<file path="config.mk">
export PLATFORM = asap7
export DESIGN_NAME = tree_uplink_collector
export DESIGN_NICKNAME = d
export VERILOG_FILES = /design/src/rtl/tree_pkg.sv /design/src/rtl/rr_arbiter.sv /design/src/rtl/tree_uplink_collector.sv
export SDC_FILE = /design/constraint.sdc
export NUM_CORES = 1
export LEC_CHECK = 0
export BUFFER_PORTS_ARGS = -buffer_cell BUFx2_ASAP7_75t_R
export CAP_MARGIN = 25
export CORE_MARGIN = 2.5
export CORE_UTILIZATION = 25
export CORNER = TC
export CTS_CLUSTER_SIZE = 14
export DETAILED_ROUTE_END_ITERATION = 10
export PLACE_DENSITY = 0.52
export SYNTH_ARGS = -nofsm -noshare
export SYNTH_HDL_FRONTEND = slang
export SYNTH_SLANG_ARGS = --single-unit
</file>
<file path="constraint.sdc">
# times in ps, capacitances in fF
create_clock -name clk -period 629 [get_ports clk]
set_clock_uncertainty 5 [all_clocks]
set_input_delay 31.45 -clock clk [delete_from_list [all_inputs] [get_ports clk]]
set_output_delay 31.45 -clock clk [all_outputs]
set_load 2 [all_outputs]
</file>
<file path="src/rtl/tree_pkg.sv">
// Shared definitions for the tree hierarchy fan-in/fan-out blocks.
package tree_pkg;

  // Default number of children under each hierarchy node.
  localparam int TREE_FANOUT = 10;

  // Default field widths for the uplink record at the standard fanout.
  localparam int DEF_DATA_W = 16;
  localparam int DEF_SRC_W  = 4;

  // Width of a child-index tag. The result is never narrower than one bit.
  function automatic int src_w(input int n);
    int w;
    w = $clog2(n);
    return (w < 1) ? 1 : w;
  endfunction

  // One uplink record: the payload plus the index of the child that sent it.
  typedef struct packed {
    logic [DEF_DATA_W-1:0] data;
    logic [DEF_SRC_W-1:0]  src;
  } uplink_rec_t;

endpackage

</file>
<file path="src/rtl/rr_arbiter.sv">
// Combinational round-robin arbiter. The search starts just after last_grant
// and wraps modulo N. The caller owns the last_grant register.
module rr_arbiter
  import tree_pkg::*;
#(
  parameter  int N = TREE_FANOUT,
  localparam int W = src_w(N)
) (
  input  logic [N-1:0] req,
  input  logic [W-1:0] last_grant,
  output logic         any_req,
  output logic [W-1:0] gnt_idx
);

  int           sum;
  logic [W-1:0] cand;

  // Scan children in rotating priority order and pick the first requester.
  always_comb begin
    any_req = 1'b0;
    gnt_idx = '0;
    sum     = 0;
    cand    = '0;
    for (int k = 1; k <= N; k++) begin
      sum = int'(last_grant) + k;
      if (sum >= N) begin
        sum = sum - N;
      end
      cand = W'(sum);
      if (!any_req && req[cand]) begin
        any_req = 1'b1;
        gnt_idx = cand;
      end
    end
  end

endmodule

</file>
<file path="src/rtl/tree_uplink_collector.sv">
// Fan-in collector for one hierarchy node. It arbitrates round-robin across
// the child record ports and forwards the winner through a single registered
// valid/ready uplink stage. It also counts every record accepted from a child.
module tree_uplink_collector
  import tree_pkg::*;
#(
  parameter  int NUM_CHILDREN = TREE_FANOUT,
  parameter  int DATA_W       = 16,
  parameter  int CNT_W        = 32,
  localparam int SRC_W        = src_w(NUM_CHILDREN)
) (
  input  logic                       clk,
  input  logic                       rst_n,
  input  logic [NUM_CHILDREN-1:0]        child_valid,
  input  logic [NUM_CHILDREN*DATA_W-1:0] child_data,
  output logic [NUM_CHILDREN-1:0]        child_ready,
  output logic                       up_valid,
  output logic [DATA_W-1:0]          up_data,
  output logic [SRC_W-1:0]           up_src,
  input  logic                       up_ready,
  output logic [CNT_W-1:0]           xfer_count
);

  logic              up_valid_q,   up_valid_d;
  logic [DATA_W-1:0] up_data_q,    up_data_d;
  logic [SRC_W-1:0]  up_src_q,     up_src_d;
  logic [SRC_W-1:0]  last_grant_q, last_grant_d;
  logic [CNT_W-1:0]  xfer_count_q, xfer_count_d;

  logic              load_en;
  logic              any_req;
  logic [SRC_W-1:0]  gnt_idx;
  logic [DATA_W-1:0] gnt_data;

  rr_arbiter #(
    .N (NUM_CHILDREN)
  ) u_arb (
    .req        (child_valid),
    .last_grant (last_grant_q),
    .any_req    (any_req),
    .gnt_idx    (gnt_idx)
  );

  // The output stage accepts a new record when it is empty or is being drained
  // this cycle. Only the granted child's payload is routed to the register.
  always_comb begin
    load_en      = !up_valid_q || up_ready;
    gnt_data     = child_data[int'(gnt_idx)*DATA_W +: DATA_W];
    child_ready  = '0;
    up_valid_d   = up_valid_q;
    up_data_d    = up_data_q;
    up_src_d     = up_src_q;
    last_grant_d = last_grant_q;
    xfer_count_d = xfer_count_q;
    if (load_en) begin
      if (any_req) begin
        child_ready[gnt_idx] = 1'b1;
        up_valid_d           = 1'b1;
        up_data_d            = gnt_data;
        up_src_d             = gnt_idx;
        last_grant_d         = gnt_idx;
        xfer_count_d         = xfer_count_q + 1'b1;
      end else begin
        up_valid_d = 1'b0;
      end
    end
  end

  // Uplink register, round-robin pointer and transfer counter. The pointer
  // resets to the last child so that child 0 has first priority.
  always_ff @(posedge clk or negedge rst_n) begin
    if (!rst_n) begin
      up_valid_q   <= 1'b0;
      up_data_q    <= '0;
      up_src_q     <= '0;
      last_grant_q <= SRC_W'(NUM_CHILDREN - 1);
      xfer_count_q <= '0;
    end else begin
      up_valid_q   <= up_valid_d;
      up_data_q    <= up_data_d;
      up_src_q     <= up_src_d;
      last_grant_q <= last_grant_d;
      xfer_count_q <= xfer_count_d;
    end
  end

  assign up_valid   = up_valid_q;
  assign up_data    = up_data_q;
  assign up_src     = up_src_q;
  assign xfer_count = xfer_count_q;

endmodule

</file>
Word-level counts from Yosys, hierarchy flattened
Index checks and enable logic that the tools add are counted.

cells by class
  $lt $le $gt $ge = 22
  shift operators = 1
  div/mod/pow operators = 0
  reduce and logical (&&, ||, !) cells = 22
  $mul = 0
  add/subtract/negate cells = 21
  eq/ne operators = 0
  bitwise logic cells = 0
  muxes and demuxes = 55

operators by type and width
  cell                                                                          number
  160-bit by 9-bit indexed part select with 16-bit output                       1
  4-bit two-way mux                                                             20
  4-bit by 5-bit less-than comparator with 1-bit output, second input constant  11
  5-bit by 4-bit >= comparator with 1-bit output, second input constant         10
  1-bit binary-select mux with 4-bit select                                     10
  4-bit subtractor, second input constant                                       10
  32-bit by 1-bit adder with 32-bit output, second input constant               1
  1-bit two-way mux                                                             22
  4-bit by 3-bit adder with 5-bit output, second input constant                 4
  10-bit two-way mux                                                            2
  4-bit by 4-bit adder with 5-bit output, second input constant                 3
  4-bit by 2-bit adder with 5-bit output, second input constant                 2
  1-bit logical AND                                                             10
  1-bit logical NOT                                                             10
  4-bit by 1-bit adder with 5-bit output, second input constant                 1
  1-bit demux with 4-bit select                                                 1
  4-bit by 1-bit >= comparator with 1-bit output, second input constant         1
  2-bit AND reduction                                                           1
  1-bit logical OR                                                              1

storage, ports and cells
  ROM bits = 0
  memories kept = 0
  memory bits (writable) = 0
  bits in latches = 0
  register bits = 57
  output and inout bits = 63

Depth between registers and ports, before layout
Gate-level depths: netlist of run 1.

  word-level depth = 39
  depth in mapped cells = 18
  gate-level depth less buffers = 12

Modules after synthesis
Synthesis of run 1 repeated with hierarchy kept, for this count alone.

second synthesis, totals
  cell total of the unflattened synthesis = 741
  area total of the unflattened synthesis = 89.682 sq um

modules (own cells, without submodules)
  module                 area each (sq um)  sequential area each (sq um)  instances  cells each
  tree_uplink_collector  58.801             20.849                        1          450
  rr_arbiter             30.880             0.000                         1          291

Worst setup path after synthesis of run 1
No wires, ideal clock.

  kind = register to register
  start point = register last_grant_q[0]
  end point = register xfer_count_q[31] (netlist: xfer_count[31])
  arrival = 540.0 ps
  required time = 596.2 ps
  setup slack = 56.2 ps
  setup time = 27.8 ps
  path buffers = 3
  stages on the path, launching flop included = 16
  cells stage by stage = DFFASRHQNx1 BUFx6f INVx2 BUFx3 AO21x1 OA222x2 AO31x2 AO21x1 NOR2x1 AO32x1 BUFx3 OR4x1 OR5x1 OR5x1 NOR2x1 XNOR2x1

on the way
  cells in the longest elaborated chain, start to end = 34
  elaborated cells between the ends (all ways) = 89

RTL lines
  element                                                                             RTL line                            source
  start, declared                                                                     tree_uplink_collector.sv:27         logic [SRC_W-1:0] last_grant_q, last_grant_d;
  start signal, assigned                                                              tree_uplink_collector.sv:76         last_grant_q <= SRC_W'(NUM_CHILDREN - 1);
  start signal, assigned                                                              tree_uplink_collector.sv:82         last_grant_q <= last_grant_d;
  4-bit by 1-bit adder with 5-bit output                                              rr_arbiter.sv:25                    sum = int'(last_grant) + k;
  4-bit subtractor or 5-bit by 4-bit >= comparator with 1-bit output (tied branches)  rr_arbiter.sv:27, rr_arbiter.sv:26
  4-bit two-way mux                                                                   rr_arbiter.sv:26                    if (sum >= N) begin
  1-bit binary-select mux with 4-bit select                                           rr_arbiter.sv:30                    if (!any_req && req[cand]) begin
  1-bit two-way mux (implied by the code)                                             rr_arbiter.sv:30
  1-bit two-way mux                                                                   rr_arbiter.sv:30
  1-bit logical NOT                                                                   rr_arbiter.sv:30
  1-bit logical AND                                                                   rr_arbiter.sv:30
  [... 18 more ...]                                                                   --
  1-bit two-way mux                                                                   rr_arbiter.sv:30
  1-bit logical NOT                                                                   rr_arbiter.sv:30
  1-bit logical AND                                                                   rr_arbiter.sv:30
  1-bit two-way mux                                                                   rr_arbiter.sv:30
  1-bit logical NOT                                                                   rr_arbiter.sv:30
  1-bit logical AND                                                                   rr_arbiter.sv:30
  1-bit two-way mux (*)                                                               rr_arbiter.sv:30
  2-bit AND reduction (no source line) (*)                                            --
  end signal, assigned                                                                tree_uplink_collector.sv:83         xfer_count_q <= xfer_count_d;
  end, declared                                                                       tree_uplink_collector.sv:28         logic [CNT_W-1:0] xfer_count_q, xfer_count_d;

Mark *: on every way between the ends. The rest lies on a longest branch, timed or not. The select of a mux whose other input is x is not followed.
A chain may end at the register's enable or synchronous reset.

==> summary.md, run 1 <==
| Metric | Value |
|---|---|
| Overall Global Routing Usage | `0.0693` |
| First-pass GRT wire length | `5000 um` |
| I/O pins | `236` |
| Area leader, netlist | `DFFASRHQNx1` |
| M4 routed WL | `474 um` |
| Core Area | `364 sq um` |
| Nets | `1268` |
| CTS tree | `built` |
| DRC viols | `0` |
| I/O Buffers | `between 200 and 250` |
| Synth cell types | `44` |
| Worst Tran Pin Value | `131 ps` |
| Placed insts | `1182` |
| CTS buffer count | `5` |
| H-tree Lvls | `2` |
| Die W | `24.3 um` |
| Hold slack final | `approximately 3.1 ps` |
| Most frequent cells in the layout | `238 x BUFx2, 88 x INVx1, 88 x AND2x2` |
| Starting Density | `0.257` |
| Part of the cycle the worst path needs | `0.977` |
| CTS Buffer Depth | `2` |
| Fin crit period | `614 ps` |
| Rel. slew slack | `0.592` |
| Most area-consuming cells after synthesis | `DFFASRHQNx1 22%, AND2x2 8.5%, AO21x1 6.6%, AOI211x1 6.0%, NAND2x1 5.6%` |
| Hpwl dp | `2950 um` |
| Critical path launch point type | `flop` |
| Layout Area Growth over Synthesis | `29.8%` |
| Post-Layout Cell Count | `1236` |
| Yosys top cell area share | `0.223` |
| Root Driver | `BUFx4` |
| Final setup viols | `0` |
| Main synth FF type | `DFFASRHQNx1` |
| Gpl congestion | `between 0.6 and 0.7` |
| Max Cap Viol | `0` |
| FP Rows | `70` |
| Area after DPL | `115 sq um` |
| Routed Antenna Nets | `0` |
| ANT cells | `0` |
| Worst skew pair latency | `62 ps` |
| Clock sink total | `55` |
| Run status | `finished, final reports clean` |
| Yosys warns | `1` |
| FMAX | `1630 MHz` |
| DRT iter0 DRCs | `238` |
| Final Cell Area | `121 sq um` |
| Drt first pass iters | `4` |
| Crit path kind | `reg -> out` |
| DP Worst Slack | `8.23 ps` |
| Final hold vios | `0` |
| Total Wirelength | `3590 um` |
| Post-synth ARST share | `1.00` |
| Largest net degree at the start of global routing | `44` |
| CP required | `593 ps` |
| Wire length per cell after detailed routing | `2.91 um` |
| Die area | `593 sq um` |
| CP Capture Type | `output pin` |
| Routed wire length on M3 | `1380 um` |
| Gr ovfl total | `0` |
| Crit path arrival time | `578 ps` |
| RSZ-0062 raised after global routing | `yes` |
| HP Class | `in -> reg` |
| Share of cells above drive strength 1 | `0.510` |
| Clk slew on worst S/H paths | `30 ps` |
| Crit-path max FO | `11` |
| Reg2Reg Setup Slack | `roughly 18 ps` |
| Most common cell after layout, fill and taps aside | `BUFx2` |
| Filler Cells Inserted | `~1900` |
| Yosys reg bits | `55` |
| Routed vias | `between 8000 and 9000` |
| Syn avg cell area | `between 0.1 and 0.15 sq um` |
| Register area share after synthesis | `0.223` |
| Final setup slack of the worst path | `14.7 ps` |
| Slew Limit Fails | `0` |
| Wire length on M2 | `1360 um` |
| Cells after Synth | `782` |
| Cell Area, Synth | `93.6 sq um` |
| Die H | `around 24 um` |
| Routed vias/inst | `7.02` |
| Vias in the first global route | `7838` |
==> synth_stat cells (17+ instances only) <==
library cell,instances
BUFx2,34
OA21x2,20
AND2x2,91
XNOR2x2,31
AOI21x1,43
AOI211x1,32
NAND2x1,60
NOR2x1,26
OA31x2,17
OR3x1,26
OA211x2,42
AO21x1,71
AND3x1,34
DFFASRHQNx1,55
INVx1,88
==> flip-flops by register name, indices dropped and copies added (netlist names) <==
register,cells
last_grant_q,2
up_data,16
up_valid,1
up_src,4
xfer_count,32
==> path summary, 6_finish.rpt <==
path                                       from  cells after the start               to
min in group asynchronous                 rst_n                      4  last_grant_q[3]
worst min register to register         up_valid                      1         up_valid
worst min-delay path                   up_ready                      4         up_valid
worst max register to register  last_grant_q[0]                     17       up_data[8]
max in group asynchronous                 rst_n                      5      up_data[10]
worst max-delay path                  up_src[2]                     17   child_ready[0]
==> critical path, cell delays in order (launching register included) <==
cell and delay, ps:
DFFASRHQNx1 74, BUFx6f 30, BUFx3 28, NAND2x2 15, BUFx3 27, OR2x2 25, INVx1 13, AO21x2 31
NOR3x1 19, AND4x2 31, BUFx3 22, AO32x1 29, AO221x1 31, OR3x1 35, OR2x2 33, NOR2x2 16
AND3x1 26, BUFx3 20
==> stage by stage <==
step / setup TNS (ps) / utilization
2_1_floorplan: 0 / -
3_3_place_gp: 0 / 0.317
3_5_place_dp: 0 / 0.317
4_1_cts: 0 / 0.326
5_1_grt: -10.5 / 0.333
6_report: 0 / 0.333
==> kinds of logic (layout without fill, tap and decap cells) <==
kind of cell | after synthesis | after routing | synth area share
and+or+nand+nor | 286 | 286 | 0.281
AOI/OAI and AO/OA | 260 | 260 | 0.344
buffers and inverters | 146 | 406 | 0.0932
DFF | 55 | 55 | 0.223
xor gates and xnor gates | 33 | 33 | 0.0567
adders and majority gates | 1 | 1 | 0.00140
other | 1 | 55 | 0.000467
==> area by class of cell <==
cell class,count,area (sq um),area share
flip-flops and latches,55,20.8,0.172
clock inverters,3,0.233,0.00192
multi-input cells,580,64.6,0.532
well taps,140,4.08,0.0336
clock buffers,5,0.510,0.00420
inverters,91,4.08,0.0336
tie cells,55,2.41,0.0198
repair buffers,307,24.7,0.204
==> metal layers <==
layer / GRT usage / part of all wire / vias up
M6: 0 / 0 / 0
M5: 0.0395 / 0.11 / 2
M1: - / - / 3281
M4: 0.0397 / 0.13 / 185
M3: 0.113 / 0.38 / 618
M2: 0.152 / 0.38 / 4590
M7: 0 / 0 / -
==> timing repair <==
action,4_1_cts,5_1_grt
setup buffers,21,19
cloned,1,0
gates resized for setup,14,23
setup endpoints to repair,10,26
endpoints found under the hold margin,20,0
pin swaps,13,18
hold buffers,6,0
Power of run 1 is left out: the tool's default activity adds up to more than one toggle a clock period on the data nets, which glitch-free logic cannot reach.
==> inputs of run 2 (changes only) <==
PLACE_DENSITY = unset   (was 0.52)
REMOVE_ABC_BUFFERS = 1   (was unset)
TNS_END_PERCENT = 30   (was unset)
==> summary.md, run 2 (synthesized netlist as in run 1, its figures left out) <==
| Metric | Value |
|---|---|
| Run status | `finished, final reports clean` |
| Critical path launch point type | `flop` |
| CP required | `593 ps` |
| Crit-path max FO | `7` |
| Wire length per cell after detailed routing | `2.73 um` |
| Worst path cell trace | `BUFx6f, BUFx6f, AND2x4, AO21x2, OR3x1, OA211x2, NOR3x2, AND4x2, BUFx3, AND3x1, AOI221x1, NAND3x1, OR2x2, NOR2x2, AND3x1, BUFx3` |
| Max Cap Viol | `0` |
| Largest net degree at the start of global routing | `44` |
| Root Driver | `BUFx4` |
| Largest register FFs | `32` |
| Overall Global Routing Usage | `0.0644` |
| Gr ovfl total | `0` |
| Routed Antenna Nets | `0` |
| FMAX | `1600 MHz` |
| Drt first pass iters | `4` |
| Vias in the first global route | `between 7000 and 8000` |
| I/O Buffers | `235` |
| Nets | `1261` |
| Die W | `24.3 um` |
| Util after Layout | `0.334` |
| Clk slew on worst S/H paths | `34 ps` |
| CP max-delay cell | `DFFASRHQNx1` |
| CP Capture Type | `output pin` |
| RSZ-0062 raised after global routing | `yes` |
| H-tree Lvls | `2` |
| Crit path kind | `reg -> out` |
| Hpwl dp | `2670 um` |
| Worst skew pair latency | `64 ps` |
| Most frequent cells in the layout | `234 x BUFx2, 88 x INVx1, 88 x AND2x2` |
| Routed vias | `about 8600` |
| DRT iter0 DRCs | `121` |
| Core Area | `364 sq um` |
| Crit path arrival time | `590 ps` |
| Final hold vios | `0` |
| Slowest cell delay on critical path | `82 ps` |
| Reg2Reg Setup Slack | `22 ps` |
| Rel. slew slack | `0.600` |
| FP Rows | `70` |
| Share of cells above drive strength 1 | `0.511` |
| Layout Area Growth over Synthesis | `30.1%` |
| Final setup viols | `0` |
| HP Class | `in -> async` |
| Fin crit period | `626 ps` |
| Most common cell after layout, fill and taps aside | `BUFx2` |
| Gpl congestion | `0.577` |
| Part of the cycle the worst path needs | `0.996` |
| R2r worst-path depth | `15` |
| Worst Tran Pin Value | `128 ps` |
| CTS Buffer Depth | `2` |
| CTS tree | `built` |
| Routed vias/inst | `7.00` |
| Slew Limit Fails | `0` |
| DRC viols | `0` |
| Clock sink total | `55` |
| First-pass GRT wire length | `4730 um` |
| ANT cells | `0` |
| I/O pins | `236` |
| Starting Density | `0.257` |
| Total Wirelength | `approximately 3400 um` |
| CTS buffer count | `5` |
| Die H | `roughly 24 um` |
| Die area | `593 sq um` |
## run 2: area by class of cell
type	count	area [sq um]
Clock inverter	2	0.423
Sequential cell	55	20.8
Inverter	91	4.04
Tie cell	55	2.41
Timing Repair Buffer	299	23.8
Clock buffer	6	0.714
Multi-Input combinational cell	581	65.4
Fill cell	1777	243
Tap cell	140	4.08
## run 2: per-layer routing
| layer | wire length, um | GRT usage | share of wire | vias to the layer above |
|---|---|---|---|---|
| M7 | 0 | 0 | 0 | - |
| M6 | 0 | 0 | 0 | 0 |
| M5 | 307 | 0.0302 | 0.091 | 0 |
| M4 | 439 | 0.0338 | 0.13 | 182 |
| M3 | 1420 | 0.116 | 0.42 | 597 |
| M2 | 1190 | 0.137 | 0.36 | 4556 |
| M1 | - | - | - | 3268 |
## run 2: worst paths after layout
kind / to / start
max reg2reg: xfer_count[31] / last_grant_q[0]
min reg2reg: up_valid / up_valid
max: child_ready[3] / last_grant_q[0]
min: xfer_count[21] / rst_n
max in group asynchronous: up_src[0] / rst_n
min in group clk: up_data[11] / child_data[43]
## run 2: what timing repair did
| action | in CTS | in global routing |
|---|---|---|
| setup endpoints to repair | 10 | 10 |
| hold endpoints to repair | 27 | 1 |
| resized for setup | 12 | 36 |
| setup buffers | 5 | 19 |
| pin swaps | 5 | 19 |
| gates cloned | 3 | 1 |
| hold buffers | 6 | 1 |
## run 2: worst max-delay path, delay by kind of cell, from the launching register on
family          cells  cell delay [ps]
flops               1               82
buf+inv             4               96
compound gates      3               98
simple gates        9              242
## run 2: through the flow
step / std cells / hold WS (ps) / setup TNS (ps) / setup WS (ps) / cell area (sq um)
3_5_place_dp: 1186 / 44.8 / 0 / 8.49 / 116
6_report: 1229 / 4.43 / 0 / 2.53 / 122
4_1_cts: 1208 / 0.690 / -1.58 / -1.20 / 118
2_1_floorplan: 781 / -0.218 / -9640 / -222 / 91.3
3_3_place_gp: 1186 / 44.0 / 0 / 14.6 / 116
5_1_grt: 1229 / 4.15 / -73.3 / -15.4 / 122
Power of run 2 is left out for the same reason.
